[config.mk]
export PLATFORM = asap7
export DESIGN_NAME = vram_arbiter
export DESIGN_NICKNAME = d
export VERILOG_FILES = /design/src/rtl/nes_ppu_pkg.sv /design/src/rtl/vram_arbiter.sv
export SDC_FILE = /design/constraint.sdc
export NUM_CORES = 1
export LEC_CHECK = 0
export ABC_AREA = 0
export BUFFER_PORTS_ARGS = -buffer_cell BUFx2_ASAP7_75t_R
export CAP_MARGIN = 20
export CORE_MARGIN = 2
export CORE_UTILIZATION = 35
export CORNER = TC
export CTS_CLUSTER_SIZE = 12
export DETAILED_ROUTE_END_ITERATION = 12
export GPL_TIMING_DRIVEN = 0
export PLACE_DENSITY = 0.62
export SLEW_MARGIN = 20
export SYNTH_ARGS = -nofsm -noshare
export SYNTH_HDL_FRONTEND = slang
export SYNTH_SLANG_ARGS = --single-unit
[constraint.sdc]
# times in ps, capacitances in fF
create_clock -name clk -period 790 [get_ports clk]
set_clock_uncertainty 20 [all_clocks]
set_input_delay 158 -clock clk [delete_from_list [all_inputs] [get_ports clk]]
set_output_delay 158 -clock clk [all_outputs]
set_load 5 [all_outputs]
[src/rtl/nes_ppu_pkg.sv]
// rtl/nes_ppu_pkg.sv - shared types and default widths for the PPU VRAM path
package nes_ppu_pkg;

    // Which requester receives the VRAM read data returning next cycle
    typedef enum logic [1:0] {
        OWN_NONE = 2'd0,
        OWN_PPU  = 2'd1,
        OWN_CPU  = 2'd2
    } rd_owner_e;

    localparam int VRAM_ADDR_W = 12;
    localparam int VRAM_DATA_W = 8;

endpackage

[src/rtl/vram_arbiter.sv]
// rtl/vram_arbiter.sv - PPU/CPU arbiter for the single-port nametable VRAM
module vram_arbiter
    import nes_ppu_pkg::*;
#(
    parameter int ADDR_W       = VRAM_ADDR_W,
    parameter int DATA_W       = VRAM_DATA_W,
    parameter int STARVE_LIMIT = 8
) (
    input  logic              clk,
    input  logic              reset,
    input  logic              ppu_req,
    input  logic [ADDR_W-1:0] ppu_addr,
    output logic              ppu_gnt,
    output logic              ppu_rvalid,
    output logic [DATA_W-1:0] ppu_rdata,
    input  logic              cpu_req,
    input  logic              cpu_we,
    input  logic [ADDR_W-1:0] cpu_addr,
    input  logic [DATA_W-1:0] cpu_wdata,
    output logic              cpu_busy,
    output logic              cpu_done,
    output logic [DATA_W-1:0] cpu_rdata,
    output logic              cpu_overrun,
    output logic [ADDR_W-1:0] vram_addr,
    output logic [DATA_W-1:0] vram_wdata,
    output logic              vram_wren,
    output logic              vram_rden,
    input  logic [DATA_W-1:0] vram_rdata
);

    // The wait counter only ever needs to reach STARVE_LIMIT (at most 255)
    localparam logic [7:0] LIMIT = 8'(STARVE_LIMIT);

    // CPU holding register
    logic              valid_q, valid_d;
    logic              we_q, we_d;
    logic [ADDR_W-1:0] addr_q, addr_d;
    logic [DATA_W-1:0] wdata_q, wdata_d;

    logic [7:0]        wait_cnt_q, wait_cnt_d;
    rd_owner_e         rd_owner_q, rd_owner_d;

    logic              done_q, done_d;
    logic              overrun_q, overrun_d;
    logic [DATA_W-1:0] cpu_rdata_q, cpu_rdata_d;
    logic [ADDR_W-1:0] vram_addr_q, vram_addr_d;
    logic [DATA_W-1:0] vram_wdata_q, vram_wdata_d;

    logic              cpu_win;
    logic              cpu_rd_issue;
    logic              cpu_wr_issue;

    // Grant: the PPU wins unless the held CPU access has waited its full budget
    always_comb begin
        cpu_win      = valid_q & (~ppu_req | (wait_cnt_q == LIMIT));
        ppu_gnt      = ppu_req & ~cpu_win;
        cpu_rd_issue = cpu_win & ~we_q;
        cpu_wr_issue = cpu_win & we_q;
    end

    // Next-state for holding register, starvation counter, read owner and CPU status
    always_comb begin
        valid_d      = valid_q;
        we_d         = we_q;
        addr_d       = addr_q;
        wdata_d      = wdata_q;
        wait_cnt_d   = wait_cnt_q;
        rd_owner_d   = OWN_NONE;
        done_d       = 1'b0;
        overrun_d    = 1'b0;
        cpu_rdata_d  = cpu_rdata_q;
        vram_addr_d  = vram_addr_q;
        vram_wdata_d = vram_wdata_q;

        // A request only lands in an empty register; the grant cycle still counts as busy
        if (cpu_win) begin
            valid_d = 1'b0;
        end
        if (cpu_req && !valid_q) begin
            valid_d = 1'b1;
            we_d    = cpu_we;
            addr_d  = cpu_addr;
            wdata_d = cpu_wdata;
        end
        overrun_d = cpu_req & valid_q;

        if (!valid_q || cpu_win) begin
            wait_cnt_d = 8'd0;
        end else if (wait_cnt_q != LIMIT) begin
            wait_cnt_d = wait_cnt_q + 8'd1;
        end

        if (ppu_gnt) begin
            rd_owner_d  = OWN_PPU;
            vram_addr_d = ppu_addr;
        end else if (cpu_win) begin
            rd_owner_d  = cpu_rd_issue ? OWN_CPU : OWN_NONE;
            vram_addr_d = addr_q;
        end

        if (cpu_wr_issue) begin
            vram_wdata_d = wdata_q;
        end

        // Writes complete the cycle after issue, reads the cycle after data returns
        if (rd_owner_q == OWN_CPU) begin
            cpu_rdata_d = vram_rdata;
        end
        done_d = cpu_wr_issue | (rd_owner_q == OWN_CPU);
    end

    // State registers; reset discards any read still in flight
    always_ff @(posedge clk or posedge reset) begin
        if (reset) begin
            valid_q      <= 1'b0;
            we_q         <= 1'b0;
            addr_q       <= '0;
            wdata_q      <= '0;
            wait_cnt_q   <= 8'd0;
            rd_owner_q   <= OWN_NONE;
            done_q       <= 1'b0;
            overrun_q    <= 1'b0;
            cpu_rdata_q  <= '0;
            vram_addr_q  <= '0;
            vram_wdata_q <= '0;
        end else begin
            valid_q      <= valid_d;
            we_q         <= we_d;
            addr_q       <= addr_d;
            wdata_q      <= wdata_d;
            wait_cnt_q   <= wait_cnt_d;
            rd_owner_q   <= rd_owner_d;
            done_q       <= done_d;
            overrun_q    <= overrun_d;
            cpu_rdata_q  <= cpu_rdata_d;
            vram_addr_q  <= vram_addr_d;
            vram_wdata_q <= vram_wdata_d;
        end
    end

    // Output decode; address/data are live in the issue cycle and held otherwise
    always_comb begin
        vram_addr   = vram_addr_d;
        vram_wdata  = vram_wdata_d;
        vram_rden   = ppu_gnt | cpu_rd_issue;
        vram_wren   = cpu_wr_issue;
        ppu_rvalid  = (rd_owner_q == OWN_PPU);
        ppu_rdata   = ppu_rvalid ? vram_rdata : '0;
        cpu_busy    = valid_q;
        cpu_done    = done_q;
        cpu_rdata   = cpu_rdata_q;
        cpu_overrun = overrun_q;
    end

endmodule

=== Yosys cells after proc, flatten, opt, wreduce, memory -nomap -nowiden ===
Cells that the tools add are included.

* Muxes and demuxes: 11
* Reduce and logical (&&, ||, !) cells: 5
* Bitwise operators: 11
* Eq/ne operators: 4
* $add $sub $neg: 1

{| class="wikitable"
|+ Operator list
! operator !! count
|-
| $mux 8 || 4
|-
| $mux 12 || 2
|-
| $add 8x1->8 const B || 1
|-
| $eq 8x4->1 const B || 1
|-
| $ne 8x4->1 const B || 1
|-
| $mux 2 || 3
|-
| $and 1x1->1 || 5
|-
| $reduce_bool 2->1 || 2
|-
| $not 1->1 || 3
|-
| $or 1x1->1 || 3
|-
| $eq 2x1->1 const B || 1
|-
| $eq 2x2->1 const B || 1
|-
| $mux 1 || 2
|-
| $logic_and 1x1->1 || 1
|-
| $logic_not 1->1 || 1
|-
| $logic_or 1x1->1 || 1
|}

* Logic and storage cells: 43
* Bits of input ports: 45
* Register bits after elaboration: 62
* Output and inout port bits: 43

=== Depth between registers and ports, before layout ===
Gate-level depths: netlist of the first run.

* Depth after elaboration: 7
* Depth in mapped cells: 6
* Depth with buffers taken out: 4

=== Worst setup path after synthesis of the first run ===
Ideal clock, no wire load.

* Path type: input port to output port
* Start: input ppu_req
* End: output vram_addr[0]
* Arrival time: 292.5 ps
* Buffers on the path: 1
* Cell stages on the path: 5
* Slack: 319.5 ps
* Cells stage by stage: INVx1 AND2x2 BUFx2 AO22x1 AO221x2

* Longest elaborated chain between the ends: 6
* Elaborated cells between the ends (all ways): 7
* Classes of those cells: 2 x mux; 5 x bitwise

{| class="wikitable"
|+ Ends and longest elaborated chain
! item !! RTL line !! RTL
|-
| start, declared || vram_arbiter.sv:11 || <nowiki>input logic ppu_req,</nowiki>
|-
| $not 1->1 || vram_arbiter.sv:55 || <nowiki>cpu_win = valid_q & (~ppu_req | (wait_cnt_q == LIMIT));</nowiki>
|-
| $or 1x1->1 || vram_arbiter.sv:55 ||
|-
| $and 1x1->1 || vram_arbiter.sv:55 ||
|-
| $not 1->1 || vram_arbiter.sv:56 || <nowiki>ppu_gnt = ppu_req & ~cpu_win;</nowiki>
|-
| $and 1x1->1 || vram_arbiter.sv:56 ||
|-
| $mux 12 * || vram_arbiter.sv:93 || <nowiki>if (ppu_gnt) begin</nowiki>
|-
| end, declared || vram_arbiter.sv:24 || <nowiki>output logic [ADDR_W-1:0] vram_addr,</nowiki>
|}

Every way passes the cells marked *; elsewhere a longest branch is shown, timed or not.

=== Worst setup path in the final report of the first run ===
* Start: register wait_cnt_q[1]
* End: output vram_addr[8]

* Longest elaborated chain between the ends: 6
* Elaborated cells between the ends (all ways): 7
* Classes of those cells: 1 x eq/ne; 2 x mux; 4 x bitwise

{| class="wikitable"
|+ Ends and longest elaborated chain
! item !! RTL line !! RTL
|-
| start, declared || vram_arbiter.sv:40 || <nowiki>logic [7:0] wait_cnt_q, wait_cnt_d;</nowiki>
|-
| start signal, assigned || vram_arbiter.sv:131 || <nowiki>wait_cnt_q <= wait_cnt_d;</nowiki>
|-
| $eq 8x4->1 * || vram_arbiter.sv:55 ||
|-
| $or 1x1->1 * || vram_arbiter.sv:55 ||
|-
| $and 1x1->1 * || vram_arbiter.sv:55 ||
|-
| $not 1->1 || vram_arbiter.sv:56 ||
|-
| $and 1x1->1 || vram_arbiter.sv:56 ||
|-
| $mux 12 * || vram_arbiter.sv:93 ||
|}

Marks and branches as above.

==> key figures, run 1 <==
Place
  – Port-buffer cells: between 80 and 90
  – HPWL Detailed: approximately 780 um
  – Post-place instance area: approximately 55 sq um
  – Gpl congestion: roughly 0.53

Final layout
  – Area Growth Syn to Fin: 32.9%
  – # nets final: roughly 480
  – Fillers: about 620
  – # diodes: 0
  – Design area: roughly 56 sq um
  – Share of layout cells above drive strength 1: 0.422

Routing
  – Length of routed wiring on M2: 405 um
  – DRT Pass-1 Iters: 2
  – Detail Route Antenna Nets: 0
  – Vias per cell: a little over 6
  – Detailed-route via count: a little over 3k
  – Residual DRC: 0
  – Final wirelength: approximately 1.0 mm
  – Detailed-route wire length per cell: around 2 um
  – Initial DRC count: 80
  – WL M4: between 90 and 100 um
  – WL M3: between 400 and 500 um

Floorplan
  – Die width: around 15 um
  – Core outline area: 118 sq um
  – Die Ht: approximately 15 um
  – Die area: approximately 230 sq um
  – IO Count: 88
  – Rows: 40
  – Initial Util: 0.360

Critical path
  – CP arrival: roughly 370 ps
  – Crit path kind: register to primary output
  – CP endpoint: vram_addr[8]
  – Crit-path max FO: 10
  – Crit path from: wait_cnt_q[1]
  – Critical Path Max Stage Delay: 81 ps
  – Critical-path top delay cell: DFFASRHQNx1
  – Critical path endpoint category: primary output
  – R2R setup slack: 468 ps
  – Crit start category: register
  – RR Startpoint: wait_cnt_q[1]
  – Worst R2R End: vram_addr_q[7]
  – Req. time, crit path: between 600 and 700 ps
  – Worst reg2reg path depth: 5
  – Worst path cell trace: AND4x1 > AND5x2 > OA21x2 > BUFx6f > AO221x2 > BUFx2

Synthesis
  – Yosys cell types: 23
  – Seq/Total Area, Yosys: 0.554
  – Yosys top cell by area: DFFASRHQNx1
  – Syn_area_per_cell: roughly 0.16 sq um
  – Post-Syn Instances: roughly 270
  – Post-synth top area share: 0.554
  – Mapped cell area: roughly 42 sq um
  – Synthesized flop and latch total: 62
  – Area contributors post-synth: DFFASRHQNx1 55%, OA21x2 7.2%, NAND2x1 6.4%
  – Synth warnings: 1

Clock tree
  – H-tree depth: 3
  – Worst skew pair latency: 60 ps
  – Cts hold-fix bufs: 0
  – Post-CTS Setup Inserts: 0
  – CTS clk-pin slew, worst paths: approximately 20 ps
  – Clk root buf: BUFx4
  – Resize count post-CTS: 0
  – CTS tree: done
  – Num CTS Buffers: 9
  – Longest Clk Path Bufs: 2
  – Sink Count: 62

Global routing
  – Vias in the first global route: slightly below 3k
  – First-pass GRT wire length: 1.60 mm
  – Total GRT Usage: 0.0552
  – Grt ovf: 0
  – Largest net degree at the start of global routing: 23

Hold path
  – Hold/Removal Path Class: register to register
  – Worst hold path depth: 1

Timing
  – Final setup viols: 0
  – Slew HR: 0.636
  – Unrepaired setup endpoints after global routing: false
  – Final Hold Viols: 0
  – Setup TNS Final: 0 ps
  – Worst Max-Slew Pin Slew: roughly 120 ps
  – Crit share post-route: 0.699
  – Count of final max-slew check failures: 0
  – Period minus WS final: 552 ps
  – Fmax: ~1800 MHz

Power and ir drop
  – Pwr/cell area: ~5600 nW/um^2
  – VDD IR-drop max: roughly 2.1 mV
  – Leakage power: 36.8 nW

Job
  – Max Cap Viol: 0

Outcome
  – Status: completed
==> critical path: cells and delay by family, from the launching register on <==
| kind | cells | cell delay (ps) |
|---|---|---|
| flip-flops | 1 | 81 |
| AO/OA/AOI/OAI | 2 | 74 |
| AND/OR/NAND/NOR | 2 | 97 |
| buffers and inverters | 2 | 56 |
==> sequential cells by signal, indices dropped and copies added, names as in the netlist <==
signal	flops
wdata_q	8
cpu_overrun	1
cpu_done	1
cpu_busy	1
vram_addr_q	12
addr_q	12
vram_wdata_q	8
rd_owner_q	2
wait_cnt_q	8
cpu_rdata	8
we_q	1
==> placed cells by master (no fill, tap or decap) <==
cell / count
AND4x1: 1
OR5x1: 2
NAND2x1: 31
AND2x2: 9
BUFx6f: 2
INVx1: 42
BUFx12f: 2
AO22x1: 12
TIEHIx1: 62
INVx2: 1
OA211x2: 8
AND5x2: 1
DFFASRHQNx1: 62
OA21x2: 30
BUFx16f: 1
OAI22x1: 1
OR2x2: 2
BUFx2: 100
OR3x1: 2
AND3x1: 15
AOI21x1: 8
AO21x1: 9
NOR2x1: 2
AO221x2: 12
BUFx8: 4
XOR2x2: 2
OAI21x1: 2
BUFx4: 9
==> cells in the mapped netlist <==
cell / n
OR2x2: 2
TIEHIx1: 1
DFFASRHQNx1: 62
AO21x1: 9
AO22x1: 12
OA21x2: 30
OR5x1: 2
AND2x2: 9
AOI21x1: 8
BUFx2: 11
AO221x2: 12
NAND2x1: 31
OAI21x1: 2
INVx1: 43
NOR2x1: 2
AND3x1: 15
OAI22x1: 1
AND4x1: 1
OR3x1: 2
XOR2x2: 2
AND5x2: 1
BUFx6f: 2
OA211x2: 8
==> through the flow <==
stage	hold slack, ps	total power [mW]	util	worst slack, ps	cells
5_1_grt	35.8	0.326	0.478	223	514
2_1_floorplan	47.9	0.214	-	319	329
3_5_place_dp	35.5	0.248	0.463	263	499
3_3_place_gp	35.2	0.245	0.456	265	496
6_report	34.7	0.314	0.478	238	514
4_1_cts	35.1	0.317	0.478	236	514
==> worst min path at each step <==
| stage | from | endpoint |
|---|---|---|
| 6_report | vram_wdata_q[0] | vram_wdata_q[0] |
| 5_1_grt | vram_wdata_q[2] | vram_wdata_q[2] |
| 4_1_cts | vram_wdata_q[2] | vram_wdata_q[2] |
| 3_5_place_dp | vram_wdata_q[2] | vram_wdata_q[2] |
| 3_3_place_gp | vram_wdata_q[6] | vram_wdata_q[6] |
| 2_1_floorplan | wdata_q[0] | wdata_q[0] |
==> layer usage <==
metal  share of wire  up-vias  global-route usage
M7                 0        -                   0
M6                 0        0                   0
M5             0.062        0              0.0303
M4             0.098       57              0.0233
M3              0.44      174              0.0992
M2              0.40     1704               0.120
M1                 -     1166                   -
==> power by group <==
| group | switching, mW | internal [mW] | leakage [nW] |
|---|---|---|---|
| Sequential | 0.0105 | 0.113 | 11.1 |
| Clock | 0.0306 | 0.0396 | 2.17 |
| Combinational | 0.0696 | 0.0511 | 23.5 |
| Total | 0.111 | 0.203 | 36.8 |
==> logic make-up after synthesis <==
kind of cell | share of synthesized area
buffers and inverters | 0.0702
other | 0.00103
xor gates and xnor gates | 0.00757
AOI/OAI and AO/OA | 0.226
and+or+nand+nor | 0.141
DFF | 0.554
==> final cells by class <==
class                   count  area [sq um]  share of cell area
clock buffers              15          1.76              0.0313
well taps                  80          2.33              0.0414
flip-flops and latches     62          23.5               0.417
repair buffers             90          7.19               0.128
multi-input cells         149          15.9               0.282
inverters                  43          1.90              0.0336
plain buffers              13          1.09              0.0194
tie cells                  62          2.71              0.0481
(Power assumes the default switching activity.)
==> run 2, diff against run 1 <==
- clock period: 790 -> 510 ps (I/O delays scaled with it)
==> run 2 against run 1 <==
  * Cell count rose by 0.19%
  * First-iteration DRC count fell by 2.5%
  * Count of clock-buffer cells in the layout did not move
  * Worst setup slack got worse by 220 ps
  * Highest routed layer unchanged
==> key figures, run 2 (same netlist as run 1, synthesis figures left out) <==
Critical path
  – Worst path cell trace: AND4x1 > AND5x2 > OA21x2 > BUFx6f > AO221x2 > BUFx2
  – R2R setup slack: 193 ps
  – Crit path kind: register to primary output
  – Crit path max-delay family: simple AND/OR/NAND/NOR gates
  – Crit-path max FO: 10
  – Critical Path Max Stage Delay: around 77 ps
  – Req. time, crit path: 388 ps
  – Critical-path top delay cell: DFFASRHQNx1
  – Critical path endpoint category: primary output
  – Worst Path Buf+Inv: 2
  – RR Startpoint: wait_cnt_q[2]
  – Crit start category: register
  – CP arrival: roughly 370 ps
  – Worst reg2reg path depth: 5
  – Worst R2R End: vram_addr_q[7]

Clock tree
  – Resize count post-CTS: 0
  – Clk root buf: BUFx4
  – Num CTS Buffers: 9
  – CTS tree: done
  – H-tree depth: 3
  – Sink Count: between 60 and 70
  – CTS clk-pin slew, worst paths: 20 ps
  – Worst skew pair latency: ~60 ps
  – Longest Clk Path Bufs: 2

Final layout
  – Area Growth Syn to Fin: 33.1%
  – Share of layout cells above drive strength 1: 0.423
  – Final cell count without fillers: about 520
  – Design area: approximately 56 sq um
  – Most frequent cells in the layout: 100 x BUFx2, 62 x DFFASRHQNx1, 62 x TIEHIx1
  – # diodes: 0
  – Top Registers: addr_q: 12 flops, vram_addr_q: 12 flops
  – Commonest non-fill, non-tap cell in the layout: BUFx2
  – # nets final: ~480
  – Fillers: 623

Power and ir drop
  – Clk pwr share: 0.224
  – Switching power of the nets: approximately 0.17 mW
  – VDD IR-drop max: approximately 3.3 mV
  – Switch share: 0.352
  – Comb pwr share: 0.385
  – Leakage power: between 30 and 40 nW
  – Total internal power: 0.315 mW
  – Pwr/cell area: between 8000 and 9000 nW/um^2
  – Reg power frac: 0.391

Timing
  – Slew HR: 0.637
  – Count of final max-slew check failures: 0
  – Final setup viols: 0
  – Unrepaired setup endpoints after global routing: false
  – Fmax: ~2000 MHz
  – Final worst setup slack: between 15 and 20 ps
  – Crit share post-route: 0.963
  – Setup TNS Final: 0 ps
  – Worst Max-Slew Pin Slew: between 100 and 150 ps
  – Period minus WS final: just under 500 ps
  – Final Hold Viols: 0

Floorplan
  – Die width: 15.0 um
  – Die Ht: ~15 um
  – IO Count: between 80 and 90
  – Die area: between 200 and 250 sq um
  – Rows: 40
  – Initial Util: 0.360
  – Core outline area: 118 sq um

Global routing
  – Gr busiest metal: M2
  – First-pass GRT wire length: 1.60 mm
  – Vias in the first global route: 2960
  – Grt ovf: 0
  – GR Util M2: 0.120
  – GR Util M3: 0.0992
  – Total GRT Usage: 0.0552
  – M4 global-route usage: 0.0233
  – Largest net degree at the start of global routing: 23

Routing
  – Detailed-route wire length per cell: about 2.0 um
  – Initial DRC count: 78
  – DRT Pass-1 Iters: 2
  – Vias per cell: roughly 6.1
  – Detail Route Antenna Nets: 0
  – Final wirelength: roughly 1.0 mm
  – Residual DRC: 0
  – Detailed-route via count: around 3.1k

Place
  – Cells after DPL: roughly 500
  – Post-place setup slack: a little over 80 ps
  – Post-place instance area: between 50 and 60 sq um
  – HPWL Detailed: 777 um
  – Port-buffer cells: 87
  – Gpl congestion: approximately 0.53

Job
  – Max Cap Viol: 0

Hold path
  – Hold/Removal Path Class: input pin to asynchronous set/reset pin

Outcome
  – Status: completed
run 2: cell count changes in the layout (fill, tap and decap cells not counted):
cell | previous run | this run
BUFx3 | 0 | 1
run 2: stage by stage:
stage | power (mW) | hold slack [ps] | utilization
after global placement | 0.380 | 35.2 | 0.456
after floorplan | 0.332 | 47.9 | -
final | 0.487 | 18.5 | 0.479
after CTS | 0.492 | 16.0 | 0.478
after global routing | 0.506 | 13.3 | 0.479
after detailed placement | 0.383 | 35.5 | 0.463
run 2: routing by layer:
metal,routed length (um),share of wire
M7,0,0
M6,0,0
M5,63,0.062
M4,97,0.096
M3,443,0.44
M2,409,0.40
run 2: power groups by stage:
stage	registers (mW)	logic, mW	clock network [mW]
2_1_floorplan	0.193	0.139	0
3_3_place_gp	0.194	0.186	0
3_5_place_dp	0.194	0.189	0
4_1_cts	0.191	0.190	0.111
5_1_grt	0.192	0.197	0.116
6_report	0.191	0.187	0.109
run 2: area by class of cell:
| class | instances | area, sq um | area share |
|---|---|---|---|
| repair buffers | 91 | 7.28 | 0.129 |
| flip-flops and latches | 62 | 23.5 | 0.416 |
| well taps | 80 | 2.33 | 0.0413 |
| clock buffers | 15 | 1.76 | 0.0312 |
| plain buffers | 13 | 1.09 | 0.0194 |
| multi-input cells | 149 | 15.9 | 0.281 |
| tie cells | 62 | 2.71 | 0.0480 |
| inverters | 43 | 1.90 | 0.0336 |
run 2: what timing repair did:
| item | CTS | global route |
|---|---|---|
| hold buffers | 0 | 0 |
| endpoints found under the hold margin | 0 | 0 |
| endpoints found under the setup margin | 0 | 6 |
| setup buffers | 0 | 1 |
run 2: worst max-delay path by stage:
stage,from,end,cells past startpoint
after CTS,wait_cnt_q[1],vram_addr[6],6
after global routing,wait_cnt_q[2],vram_addr[6],6
final,wait_cnt_q[2],vram_addr[8],6
after global placement,wait_cnt_q[1],vram_addr[6],6
after detailed placement,wait_cnt_q[1],vram_addr[6],6
after floorplan,wait_cnt_q[1],vram_addr[2],5
==> run 3, diff against run 2 <==
- CORE_ASPECT_RATIO: not set -> 0.5
==> run 3 against run 2 <==
  * Die area is 2.4% higher
  * Combinational power hardly changed
  * Design area decreased by 2.1%
  * Sequential power barely moved
  * Routed wire length shrank 1.3%
  * Critical path depth unchanged
  * Largest power group unchanged
  * Highest routed layer unchanged
==> key figures, run 3 (same netlist as run 1, synthesis figures left out) <==
Clock tree
  – Sink Count: 62
  – H-tree depth: 3
  – Clk root buf: BUFx4
  – Resize count post-CTS: 0
  – Worst skew pair latency: ~61 ps
  – Post-CTS Setup Inserts: 0
  – Cts hold-fix bufs: 0
  – Num CTS Buffers: 9
  – CTS clk-pin slew, worst paths: slightly above 20 ps
  – CTS tree: done
  – Longest Clk Path Bufs: 2

Timing
  – Unrepaired setup endpoints after global routing: false
  – Hold Slack: roughly 34 ps
  – Setup TNS Final: 0 ps
  – Period minus WS final: roughly 500 ps
  – Worst Max-Slew Pin Slew: about 110 ps
  – Final setup viols: 0
  – Final worst setup slack: between 15 and 20 ps
  – Crit share post-route: 0.967
  – Fmax: just over 2000 MHz
  – Final Hold Viols: 0
  – Count of final max-slew check failures: 0
  – Slew HR: 0.659

Critical path
  – Critical-path top delay cell: DFFASRHQNx1
  – Worst path cell trace: AND4x1 > AND5x2 > OA21x2 > BUFx6f > AO221x2 > BUFx2
  – Crit-path max FO: 10
  – Critical path endpoint category: primary output
  – CP arrival: 371 ps
  – R2R setup slack: between 150 and 200 ps
  – Crit path kind: register to primary output
  – Worst Path Buf+Inv: 2
  – Crit start category: register
  – Crit path max-delay family: simple AND/OR/NAND/NOR gates
  – Req. time, crit path: around 390 ps
  – Critical Path Max Stage Delay: a little over 80 ps

Place
  – Gpl congestion: approximately 0.56
  – HPWL Detailed: ~740 um
  – Cells after DPL: 473
  – Post-place setup slack: 86.3 ps
  – Port-buffer cells: 87

Floorplan
  – Die width: roughly 20 um
  – Initial Util: 0.362
  – Die area: between 200 and 250 sq um
  – Die Ht: between 10 and 15 um
  – Core outline area: roughly 120 sq um
  – Rows: 28
  – IO Count: a little under 90

Power and ir drop
  – Clk pwr share: 0.233
  – Leakage power: roughly 36 nW
  – Pwr/cell area: 8860 nW/um^2
  – Switch share: 0.357
  – VDD IR-drop max: 3.03 mV
  – Total internal power: 0.315 mW
  – Reg power frac: 0.389
  – Switching power of the nets: roughly 0.17 mW
  – Comb pwr share: 0.379

Final layout
  – Fillers: around 620
  – Register area: between 20 and 25 sq um
  – # diodes: 0
  – Share of layout cells above drive strength 1: 0.420
  – Final cell count without fillers: between 400 and 500
  – # nets final: 473
  – Commonest non-fill, non-tap cell in the layout: BUFx2
  – Area Growth Syn to Fin: 30.3%
  – Most frequent cells in the layout: 99 x BUFx2, 62 x DFFASRHQNx1, 62 x TIEHIx1
  – Area of the multi-input gates: about 16 sq um
  – Top Registers: addr_q: 12 flops, vram_addr_q: 12 flops

Global routing
  – Grt ovf: 0
  – Vias in the first global route: 2832
  – Largest net degree at the start of global routing: 33
  – First-pass GRT wire length: 1.53 mm
  – Total GRT Usage: 0.0530

Routing
  – Detailed-route wire length per cell: between 2 and 2.5 um
  – Initial DRC count: between 80 and 90
  – Detail Route Antenna Nets: 0
  – Residual DRC: 0
  – Detailed-route via count: 3118
  – DRT Pass-1 Iters: 3
  – Vias per cell: roughly 6.4
  – Final wirelength: about 1.0 mm

Job
  – Max Cap Viol: 0

Hold path
  – Hold/Removal Path Class: register to register

Outcome
  – Status: completed
run 3: worst register-to-register path: cells and delay by family (launching register included):
kind	cells	stage delay, ps
AND/OR/NAND/NOR	2	96
flip-flops	1	81
AO/OA/AOI/OAI	2	75
buffers and inverters	1	27
run 3: final cells by class:
| class | count | share of cell area |
|---|---|---|
| Sequential cell | 62 | 0.425 |
| Multi-Input combinational cell | 149 | 0.287 |
| Tap cell | 56 | 0.0296 |
| Timing Repair Buffer | 88 | 0.121 |
| Inverter | 43 | 0.0346 |
| Buffer | 13 | 0.0198 |
| Clock inverter | 2 | 0.00264 |
| Clock buffer | 14 | 0.0311 |
| Tie cell | 62 | 0.0491 |
run 3: power groups by stage:
stage / registers, mW / clock network [mW] / logic, mW
finish: 0.190 / 0.114 / 0.186
global route: 0.192 / 0.121 / 0.195
CTS: 0.190 / 0.116 / 0.188
global placement: 0.194 / 0 / 0.186
floorplan: 0.193 / 0 / 0.139
detailed placement: 0.194 / 0 / 0.187
run 3: through the flow:
stage	cell area, sq um	power [mW]	util
detailed placement	53.4	0.381	0.456
finish	55.3	0.490	0.472
global placement	53.0	0.380	0.453
floorplan	45.1	0.332	-
CTS	55.3	0.495	0.472
global route	55.3	0.508	0.472
run 3: path summary, 6_finish.rpt:
kind / from / to / depth (start not counted)
min in group asynchronous: reset / cpu_rdata[5] / 2
hold reg to reg: vram_wdata_q[1] / vram_wdata_q[1] / 1
setup reg to reg: wait_cnt_q[1] / vram_addr_q[3] / 5
setup / recovery: wait_cnt_q[1] / vram_addr[2] / 6
hold / removal: vram_wdata_q[1] / vram_wdata_q[1] / 1
max in group asynchronous: reset / vram_wdata_q[7] / 3
run 3: routing by layer:
layer,wire length [um],vias up,track usage
M1,-,1163,-
M2,381,1703,0.113
M3,435,179,0.0928
M4,82,73,0.0238
M5,100,0,0.0331
M6,0,0,0
M7,0,-,0
